File: config.mk
export PLATFORM = asap7
export DESIGN_NAME = led_pattern_sequencer
export DESIGN_NICKNAME = d
export VERILOG_FILES = /design/src/rtl/led_pattern_sequencer.sv
export SDC_FILE = /design/constraint.sdc
export NUM_CORES = 1
export LEC_CHECK = 0
export CORE_ASPECT_RATIO = 1.5
export CORE_MARGIN = 1
export CORE_UTILIZATION = 60
export CORNER = BC
export DETAILED_ROUTE_END_ITERATION = 10
export DONT_BUFFER_PORTS = 1
export PLACE_DENSITY = 0.84
export SYNTH_ARGS = -nofsm -noshare
export SYNTH_HDL_FRONTEND = slang
export SYNTH_SLANG_ARGS = --single-unit
File: constraint.sdc
# times in ps, capacitances in fF
create_clock -name CLK_24MHz -period 330 [get_ports CLK_24MHz]
set_input_delay 16.5 -clock CLK_24MHz [delete_from_list [all_inputs] [get_ports CLK_24MHz]]
set_output_delay 16.5 -clock CLK_24MHz [all_outputs]
set_load 0.5 [all_outputs]
File: src/rtl/led_pattern_sequencer.sv
// led_pattern_sequencer: debounced two-button LED pattern generator (chase, bounce, fill, blink)
module led_pattern_sequencer #(
    parameter int   N_LED      = 8,
    parameter int   W_CNT      = 23,
    parameter int   PERIOD     = 8388608,
    parameter int   W_DEB      = 18,
    parameter int   DEB_CYCLES = 240000,
    parameter logic LED_ON     = 1'b0,
    parameter logic TACT_ON    = 1'b0
) (
    input  logic             CLK_24MHz,
    input  logic             RST,
    input  logic             Tact1,
    input  logic             Tact2,
    output logic [N_LED-1:0] USER_LED,
    output logic [1:0]       mode,
    output logic             hold,
    output logic             tick
);
    localparam int PW = $clog2(N_LED + 1);
    localparam logic [PW-1:0] LAST = PW'(N_LED - 1);
    localparam logic [PW-1:0] FULL = PW'(N_LED);
    localparam logic [W_CNT-1:0] RELOAD = W_CNT'(PERIOD - 1);
    localparam logic [W_DEB-1:0] DEB_MAX = W_DEB'(DEB_CYCLES - 1);

    typedef enum logic {IDLE, RUN} phase_t;

    logic [1:0]       s1_q, s2_q, deb_q, deb_d, press;
    logic [W_DEB-1:0] cnt_q [2];
    logic [W_DEB-1:0] cnt_d [2];
    logic [W_CNT-1:0] pre_q, pre_d;
    logic [PW-1:0]    pos_q, pos_d;
    logic             up_q, up_d, hold_q, hold_d, tick_q, tick_d, step;
    logic [1:0]       mode_q, mode_d;
    phase_t           phase_q, phase_d;
    logic [N_LED-1:0] led_q, led_d, lit;

    always_ff @(posedge CLK_24MHz or posedge RST) begin
        if (RST) begin
            s1_q    <= {2{~TACT_ON}};
            s2_q    <= {2{~TACT_ON}};
            deb_q   <= {2{~TACT_ON}};
            cnt_q   <= '{default: '0};
            pre_q   <= RELOAD;
            pos_q   <= '0;
            up_q    <= 1'b1;
            hold_q  <= 1'b0;
            tick_q  <= 1'b0;
            mode_q  <= 2'd0;
            phase_q <= IDLE;
            led_q   <= {N_LED{~LED_ON}};
        end else begin
            s1_q    <= {Tact2, Tact1};
            s2_q    <= s1_q;
            deb_q   <= deb_d;
            cnt_q   <= cnt_d;
            pre_q   <= pre_d;
            pos_q   <= pos_d;
            up_q    <= up_d;
            hold_q  <= hold_d;
            tick_q  <= tick_d;
            mode_q  <= mode_d;
            phase_q <= phase_d;
            led_q   <= led_d;
        end
    end

    always_comb begin
        deb_d   = deb_q;
        press   = 2'b00;
        pos_d   = pos_q;
        up_d    = up_q;
        mode_d  = mode_q;
        phase_d = phase_q;
        led_d   = led_q;
        lit     = '0;
        for (int b = 0; b < 2; b++) begin
            cnt_d[b] = '0;
            if (s2_q[b] != deb_q[b]) begin
                if (cnt_q[b] == DEB_MAX) begin
                    deb_d[b] = s2_q[b];
                    press[b] = s2_q[b] == TACT_ON;
                end else begin
                    cnt_d[b] = cnt_q[b] + 1'b1;
                end
            end
        end
        step   = !hold_q && pre_q == '0;
        pre_d  = hold_q ? pre_q : (step ? RELOAD : pre_q - 1'b1);
        tick_d = step && !press[0];
        hold_d = hold_q ^ press[1];
        if (press[0]) begin
            mode_d  = mode_q + 2'd1;
            pos_d   = '0;
            up_d    = 1'b1;
            phase_d = IDLE;
            pre_d   = RELOAD;
            led_d   = {N_LED{~LED_ON}};
        end else if (step) begin
            if (phase_q == IDLE) begin
                phase_d = RUN;
                pos_d   = mode_q == 2'd2 ? PW'(1) : '0;
            end else begin
                case (mode_q)
                    2'd0: pos_d = pos_q == LAST ? '0 : pos_q + 1'b1;
                    2'd1: begin
                        // reversing at an end skips straight to its neighbour so ends show once
                        if (up_q) begin
                            pos_d = pos_q == LAST ? pos_q - 1'b1 : pos_q + 1'b1;
                            up_d  = pos_q != LAST;
                        end else begin
                            pos_d = pos_q == '0 ? PW'(1) : pos_q - 1'b1;
                            up_d  = pos_q == '0;
                        end
                    end
                    2'd2: pos_d = pos_q == FULL ? '0 : pos_q + 1'b1;
                    default: pos_d = pos_q == '0 ? PW'(1) : '0;
                endcase
            end
            for (int i = 0; i < N_LED; i++)
                lit[i] = mode_q == 2'd3 ? pos_d == '0 : mode_q == 2'd2 ? PW'(i) < pos_d : PW'(i) == pos_d;
            led_d = lit ~^ {N_LED{LED_ON}};
        end
    end

    assign USER_LED = led_q;
    assign mode     = mode_q;
    assign hold     = hold_q;
    assign tick     = tick_q;
endmodule

==> out/qor.yml, run 1 <==
status: "finished, violations left"
violations: "negative hold slack"
leakage_nw: 39.14
synth_top_area_frac: 0.4639
vias: 4392
cts_sinks: 83
setup_tns_ps: 0
max_stage_delay_ps: 58
max_slew_margin: 0.4476
synthArstFlopShare: 1.000
wl_m4_um: 86
period_needed_ps: 291.8
grt_start_max_net_pins: 84
portBuffers: 0
drt_wl_total_um: 1092
m3_length_um: 618
synth.distinct_cells: 37
ir_drop_uv: 2683
synth_seq_area_share: 0.4639
r2r-start: "cnt_q[18]"
min_path_type: "in2async"
viasPerCell: 6.799
maxSlewViolCount: 0
setup_violations: 0
grt.overflow.total: 0
crit_path_frequent_cell: "OR3x1"
multiInputGateArea_um2: 33.14
drt_iter0_drc: 91
rr_endpoint: "pre_q[21]"
fin_hold_ws_ps: -1.660
stdcell_area_um2: 76.09
yosys.area.top_type: "DFFASRHQNx1"
netlist_area_um2: 67.83
timing.final.ws_setup_ps: 38.19
seq_area_um2: 31.46
stdcell_count: 646
io_pins: 16
cts_tree: "done"
reg2reg_depth: 6
die_x_um: 10.68
final_hold_viol_count: 7
cts-hold-fix-buffers: 9
cp_max_fo: 16
cap_violations: 0
fin_crit_sh: 0.8843
clk_pin_slew_ps: 20
critical_path_class: "reg2reg"
syn_area_per_cell_um2: 0.1497
total_power_mw: 0.5644
die_area_um2: 160.5
dp_slack_ps: 44.30
post_dp_cell_area_um2: 73.19
cts_max_path_buffers: 2
clkLatencyLatePin_ps: 47
end_kind: "register"
ff2ff_setup_slack_ps: 38
syn_inst: 453
place.gp.congestion: 0.5535
crit_path_cell_trace: "OR5x1 > OR3x1 > OR3x1 > OR3x1 > BUFx6f > NAND2x1"
dp_hpwl_um: 761.2
post_drt_wl_per_cell_um: 1.690
ant_nets: 0
grtUsageTotal: 0.08685
htree_levels: 3
rsz0062_at_grt: "no"
synth-seq-cells: 83
diodes: 0
slowest_stage: "OR3x1"
grt_pass1_wl_um: 1846
drc: 0
synth_area_leaders: "DFFASRHQNx1 46%, NAND2x1 8.5%, AND3x1 5.8%, XOR2x2 5.0%, OR3x1 3.1%"
synth-main-ff-cell: "DFFASRHQNx1"
wl_m2_um: 368
startpoint_type: "register"
power.density_mw_per_mm2: 7417
fmax_ghz: 3.427
drt_first_pass_iters: 4
grt_pass1_vias: 4049
yosys_warnings: 1
nFillCells: 571
drive_gt1_frac: 0.2536
dp_cells: 618
layout.nets: 551
fp.dieH_um: 15.02
area_delta_synth_final_pct: 12.19
clock_tree.root_cell: "BUFx4"
cts_setup_buffers: 0
crit_arrival_ps: 325
finClkSkew_ps: 3.486
numCtsBuffers: 9
cts-resized-gates: 0
coreArea_um2: 109.6
cp.required_ps: 363
rows: 47
initial_core_util: 0.6186
worst_pin_slew_ps: 176.8
final_util: 0.6940
-- kinds of logic (layout without fill, tap and decap cells) --
| kind of cell | after synthesis | in the layout | synth area share |
|---|---|---|---|
| AOI/OAI and AO/OA | 47 | 47 | 0.07717 |
| xor gates and xnor gates | 34 | 34 | 0.08061 |
| buffers and inverters | 51 | 68 | 0.04686 |
| DFF | 83 | 83 | 0.4639 |
| other | 1 | 83 | 0.0006449 |
| and+or+nand+nor | 237 | 237 | 0.3308 |
-- flip-flops by register name, summed over array words and instances (netlist names) --
register	cells
hold	1
cnt_q	36
up_q	1
phase_q	1
tick	1
s1_q	2
USER_LED	8
s2_q	2
deb_q	2
mode	2
pre_q	23
pos_q	4
-- report_power, final --
group	internal [mW]	switching (mW)	leakage, nW
logic	0.00855	0.0218	28.2
registers	0.257	0.00378	9.28
clock network	0.144	0.130	1.65
total	0.409	0.155	39.1
-- placed cells by master, fill, tap and decap left out, drive strengths merged, types with 2 or more instances in the layout --
cell / netlist / layout
OR4: 11 / 11
DFFASRHQN: 83 / 83
OAI21: 9 / 9
NOR2: 11 / 11
TIEHI: 1 / 83
XOR2: 21 / 21
OR5: 6 / 6
AND2: 20 / 20
NOR3: 2 / 2
AOI21: 5 / 5
AND5: 4 / 4
NAND2: 66 / 66
OA211: 9 / 9
INV: 33 / 35
AND4: 22 / 22
XNOR2: 13 / 13
OR2: 22 / 22
BUF: 18 / 33
AND3: 46 / 46
AO221: 2 / 2
OA21: 8 / 8
AO32: 2 / 2
AO21: 10 / 10
NAND3: 3 / 3
OR3: 24 / 24
-- layer usage --
layer	part of all wire	vias up	track usage
M6	0	0	0
M7	0	-	0
M2	0.34	2473	0.1836
M5	0.016	0	0.02118
M1	-	1649	-
M3	0.57	251	0.1937
M4	0.079	19	0.02177
-- synth_stat cells (10+ instances only) --
cell type / count
XOR2x2: 21
INVx1: 31
NAND2x1: 66
AND2x2: 20
NOR2x1: 11
OR2x2: 22
AO21x1: 10
OR4x1: 11
AND3x1: 45
XNOR2x2: 12
OR3x1: 24
AND4x1: 17
DFFASRHQNx1: 83
-- how the worst max path moves through the flow --
| stage | from | endpoint | slack, ps | depth (start not counted) |
|---|---|---|---|---|
| finish | cnt_q[18] | pre_q[21] | 38 | 6 |
| global route | cnt_q[18] | pre_q[1] | 29 | 6 |
| CTS | cnt_q[18] | pre_q[1] | 41 | 6 |
| detailed placement | cnt_q[18] | pre_q[1] | 44 | 6 |
| global placement | cnt_q[18] | pre_q[1] | 49 | 6 |
| floorplan | RST | USER_LED[0] | 53 | 1 |
-- critical path: cells and delay by family, from the launching register on --
kind          cells  cell delay (ps)
flops             1               55
simple gates      5              182
buf+inv           1               32
-- area by class of cell --
type / instances / share of cell area
Multi-Input combinational cell: 318 / 0.4355
Timing Repair Buffer: 19 / 0.02108
Clock inverter: 2 / 0.002299
Clock buffer: 14 / 0.02433
Tie cell: 83 / 0.04771
Sequential cell: 83 / 0.4135
Inverter: 33 / 0.01954
Tap cell: 94 / 0.03602
No activity file was read; power rests on OpenSTA's default activity.
==> inputs of run 2 (changes only) <==
--- a/config.mk
+++ b/config.mk
@@ -5,13 +5,14 @@
 export SDC_FILE = /design/constraint.sdc
 export NUM_CORES = 1
 export LEC_CHECK = 0
+export BUFFER_PORTS_ARGS = -buffer_cell BUFx4_ASAP7_75t_R
 export CORE_ASPECT_RATIO = 1.5
 export CORE_MARGIN = 1
 export CORE_UTILIZATION = 60
 export CORNER = BC
 export DETAILED_ROUTE_END_ITERATION = 10
-export DONT_BUFFER_PORTS = 1
-export PLACE_DENSITY = 0.84
+export MAX_ROUTING_LAYER = M5
+export PLACE_DENSITY = 0.85
 export SYNTH_ARGS = -nofsm -noshare
 export SYNTH_HDL_FRONTEND = slang
 export SYNTH_SLANG_ARGS = --single-unit
==> out/qor.yml, run 2 (synthesis results as in run 1) <==
status: "finished, final reports clean"
power.density_mw_per_mm2: 6963
cts_sinks: 83
grt_pass1_vias: 4010
portBuffers: 15
ir_drop_uv: 2491
grt_start_max_net_pins: 50
cp_max_fo: 14
drive_gt1_frac: 0.2630
hp-start: "Tact1"
min_path_cells: 4
fmax_ghz: 3.413
worst_pin_slew_ps: 204.0
dp_cells: 634
finClkSkew_ps: 3.455
rows: 47
grt.overflow.total: 0
cts_tree: "done"
max_slew_margin: 0.3626
final_hold_viol_count: 0
critical_path_class: "reg2reg"
htree_levels: 3
initial_core_util: 0.6186
layout.nets: 561
reg2reg_depth: 6
timing.final.ws_setup_ps: 37.04
cts-resized-gates: 0
post_drt_wl_per_cell_um: 1.666
drt_iter0_drc: 108
coreArea_um2: 109.6
min_path_type: "in2reg"
grtUsageTotal: 0.1131
io_pins: 16
largest-register: "cnt_q"
area_delta_synth_final_pct: 13.20
clock_tree.root_cell: "BUFx4"
pwr-share-clk: 0.455
cp-startpoint: "cnt_q[18]"
rsz0062_at_grt: "no"
seqPwrFrac: 0.488
share_comb_of_total_power: 0.057
largest_reg_flops: 36
maxSlewViolCount: 0
crit_arrival_ps: 326
stdcell_area_um2: 76.78
drc: 0
ant_nets: 0
die_x_um: 10.68
viasPerCell: 6.652
fp.dieH_um: 15.02
vias: 4344
switching_power_mw: 0.1476
internal-power_mw: 0.3869
final_util: 0.7003
fin_crit_sh: 0.8878
drt_first_pass_iters: 3
die_area_um2: 160.5
numCtsBuffers: 9
end_kind: "register"
cts_max_path_buffers: 2
post_dp_cell_area_um2: 74.69
period_needed_ps: 293.0
setup_tns_ps: 0
r2r-start: "cnt_q[18]"
setup_violations: 0
startpoint_type: "register"
diodes: 0
netSwitchingFraction: 0.2762
dp_slack_ps: 44.14
cp.required_ps: 363
clk_pin_slew_ps: 18
stdcell_count: 653
clkLatencyLatePin_ps: 48
place.gp.congestion: 0.6180
leakage_nw: 40.57
cap_violations: 0
drt_wl_total_um: 1088
dp_hpwl_um: 784.1
final_cell_mix: "83 x DFFASRHQNx1, 83 x TIEHIx1, 66 x NAND2x1"
grt_pass1_wl_um: 1835
## run 2: cell types whose count changed in the layout (fill, tap and decap cells not counted), sizes merged
cell | before | now
INV | 35 | 34
BUF | 33 | 41
## run 2: per-stage QoR
stage,total power [mW],hold WS (ps)
final,0.5346,8.080
after floorplan,0.2926,6.528
after global routing,0.5491,6.900
after CTS,0.5374,6.107
after global placement,0.2963,22.77
after detailed placement,0.2968,22.80
## run 2: what timing repair did
action | CTS | global route
setup buffers | 0 | 0
hold buffers | 6 | 0
hold endpoints to repair | 2 | 0
## run 2: routing by layer
metal / routed length, um / global-route usage / part of all wire / vias to the layer above
M7: 0 / - / 0 / -
M6: 0 / - / 0 / 0
M5: 25 / 0.02961 / 0.023 / 0
M4: 74 / 0.01639 / 0.068 / 23
M3: 612 / 0.1899 / 0.56 / 209
M2: 376 / 0.1848 / 0.35 / 2446
M1: - / - / - / 1666
## run 2: worst paths after layout
path / to / slack, ps
max in group asynchronous: cnt_q[35] / 221
setup / recovery: pre_q[2] / 37
setup reg to reg: pre_q[2] / 37
hold / removal: s1_q[0] / 8
hold reg to reg: s2_q[0] / 31
min in group asynchronous: hold / 18
## run 2: worst max-delay path, stage by stage, from the launching register on
cell,delay (ps)
DFFASRHQNx1,56
OR5x1,44
OR3x1,36
OR3x1,31
OR3x1,52
BUFx3,37
NAND2x1,15
## run 2: power by group through the flow
stage               sequential (mW)  clock (mW)  combinational [mW]
floorplan                     0.268           0              0.0244
global placement              0.268           0              0.0280
detailed placement            0.268           0              0.0283
CTS                           0.261       0.247              0.0299
global route                  0.261       0.256              0.0325
finish                        0.261       0.243              0.0304
## run 2: layout make-up
| cell class | count | area (um2) |
|---|---|---|
| Timing Repair Buffer | 29 | 2.668 |
| Tap cell | 94 | 2.741 |
| Tie cell | 83 | 3.630 |
| Inverter | 33 | 1.487 |
| Multi-Input combinational cell | 318 | 33.14 |
| Clock buffer | 12 | 1.560 |
| Fill cell | 560 | 32.86 |
| Clock inverter | 1 | 0.08748 |
| Sequential cell | 83 | 31.46 |
==> inputs of run 3 (changes only) <==
--- a/config.mk
+++ b/config.mk
@@ -6,7 +6,7 @@
 export NUM_CORES = 1
 export LEC_CHECK = 0
 export BUFFER_PORTS_ARGS = -buffer_cell BUFx4_ASAP7_75t_R
-export CORE_ASPECT_RATIO = 1.5
+export CORE_ASPECT_RATIO = 1.2
 export CORE_MARGIN = 1
 export CORE_UTILIZATION = 60
 export CORNER = BC
==> out/qor.yml, run 3 (synthesis results as in run 1) <==
final_cell_mix: "83 x DFFASRHQNx1, 83 x TIEHIx1, 66 x NAND2x1"
setup_violations: 0
grt_pass1_wl_um: 1833
place.gp.congestion: 0.5732
rows: 42
drt_wl_total_um: 1075
ir_drop_uv: 3113
startpoint_type: "register"
grtUsageTotal: 0.1143
post_drt_wl_per_cell_um: 1.664
diodes: 0
max_slew_margin: 0.5334
critical_path_class: "reg2reg"
maxSlewViolCount: 0
cts_tree: "done"
cp_max_fo: 16
vias: 4424
min_path_type: "in2async"
ant_nets: 0
largest-register: "cnt_q"
drive_gt1_frac: 0.2669
fin_crit_sh: 0.8746
initial_core_util: 0.6188
cts-resized-gates: 0
drt_iter0_drc: 67
stdcell_area_um2: 77.01
io_pins: 16
final_hold_viol_count: 0
area_delta_synth_final_pct: 13.54
largest_reg_flops: 36
fp.dieH_um: 13.65
die_area_um2: 159.7
htree_levels: 3
power.density_mw_per_mm2: 6939
clock_tree.root_cell: "BUFx4"
die_x_um: 11.71
end_kind: "register"
nFillCells: 566
leakage_nw: 40.52
layout.nets: 561
drc: 0
numCtsBuffers: 9
cts_max_path_buffers: 2
cts_sinks: 83
total_power_mw: 0.5344
timing.final.ws_setup_ps: 41.39
coreArea_um2: 109.6
rsz0062_at_grt: "no"
fmax_ghz: 3.465
post_dp_cell_area_um2: 74.46
grt_start_max_net_pins: 37
grt_pass1_vias: 4091
ff2ff_setup_slack_ps: 41
status: "finished, final reports clean"
reg2reg_depth: 6
cp.required_ps: 365
finClkSkew_ps: 4.046
final_util: 0.7026
setup_tns_ps: 0
clkLatencyLatePin_ps: 50
portBuffers: 15
viasPerCell: 6.848
period_needed_ps: 288.6
crit_arrival_ps: 324
drt_first_pass_iters: 4
r2r-start: "cnt_q[18]"
cap_violations: 0
dp_hpwl_um: 789.9
worst_pin_slew_ps: 149.3
dp_slack_ps: 48.70
grt.overflow.total: 0
clk_pin_slew_ps: 22
rr_endpoint: "pre_q[6]"
[run 3: cell count changes in the layout (fill, tap and decap cells not counted), sizes merged]
cell,delta
INV,+3
BUF,-2
CKINVDC,+2
[run 3: stage by stage]
stage,hold slack [ps],instances
final,4.773,646
after global routing,1.792,646
after CTS,4.175,646
after detailed placement,22.79,624
after global placement,22.80,624
after floorplan,6.528,535
[run 3: timing repair]
| item | in CTS | in global routing |
|---|---|---|
| hold buffers | 6 | 0 |
| hold endpoints to repair | 2 | 0 |
| setup endpoints to repair | 0 | 0 |
| setup buffers | 0 | 0 |
[run 3: area by class of cell]
type / count / area [um2] / area share
well taps: 84 / 2.449 / 0.03181
multi-input cells: 318 / 33.14 / 0.4303
flip-flops and latches: 83 / 31.46 / 0.4086
repair buffers: 29 / 2.726 / 0.03540
inverters: 33 / 1.487 / 0.01931
clock buffers: 10 / 1.152 / 0.01496
clock inverters: 6 / 0.9623 / 0.01250
tie cells: 83 / 3.630 / 0.04714
[run 3: worst max-delay path, cell delays in order (launching register included)]
cell and delay [ps]:
DFFASRHQNx1 55, OR5x1 44, OR3x1 37, OR3x1 32
OR3x1 51, BUFx6f 33, NAND2x1 15
[run 3: routing by layer]
layer / track usage / vias up / routed length [um]
M2: 0.1872 / 2490 / 366
M4: 0.01716 / 17 / 88
M1: - / 1670 / -
M7: - / - / 0
M3: 0.1916 / 247 / 596
M5: 0.03028 / 0 / 24
M6: - / 0 / 0
[run 3: worst max path at each step]
stage,end,slack (ps),cells past startpoint,startpoint
after floorplan,USER_LED[0],53,1,RST
after global placement,USER_LED[4],52,7,pos_q[1]
after detailed placement,pre_q[6],49,6,cnt_q[18]
after CTS,pre_q[6],44,6,cnt_q[18]
after global routing,pre_q[6],35,6,cnt_q[18]
final,pre_q[6],41,6,cnt_q[18]
[run 3: where the power goes]
part	internal, mW	leakage [nW]	switching (mW)
clock	0.0985	1.33	0.145
sequential	0.256	9.28	0.00371
combinational	0.00919	29.9	0.0219
total	0.364	40.5	0.170
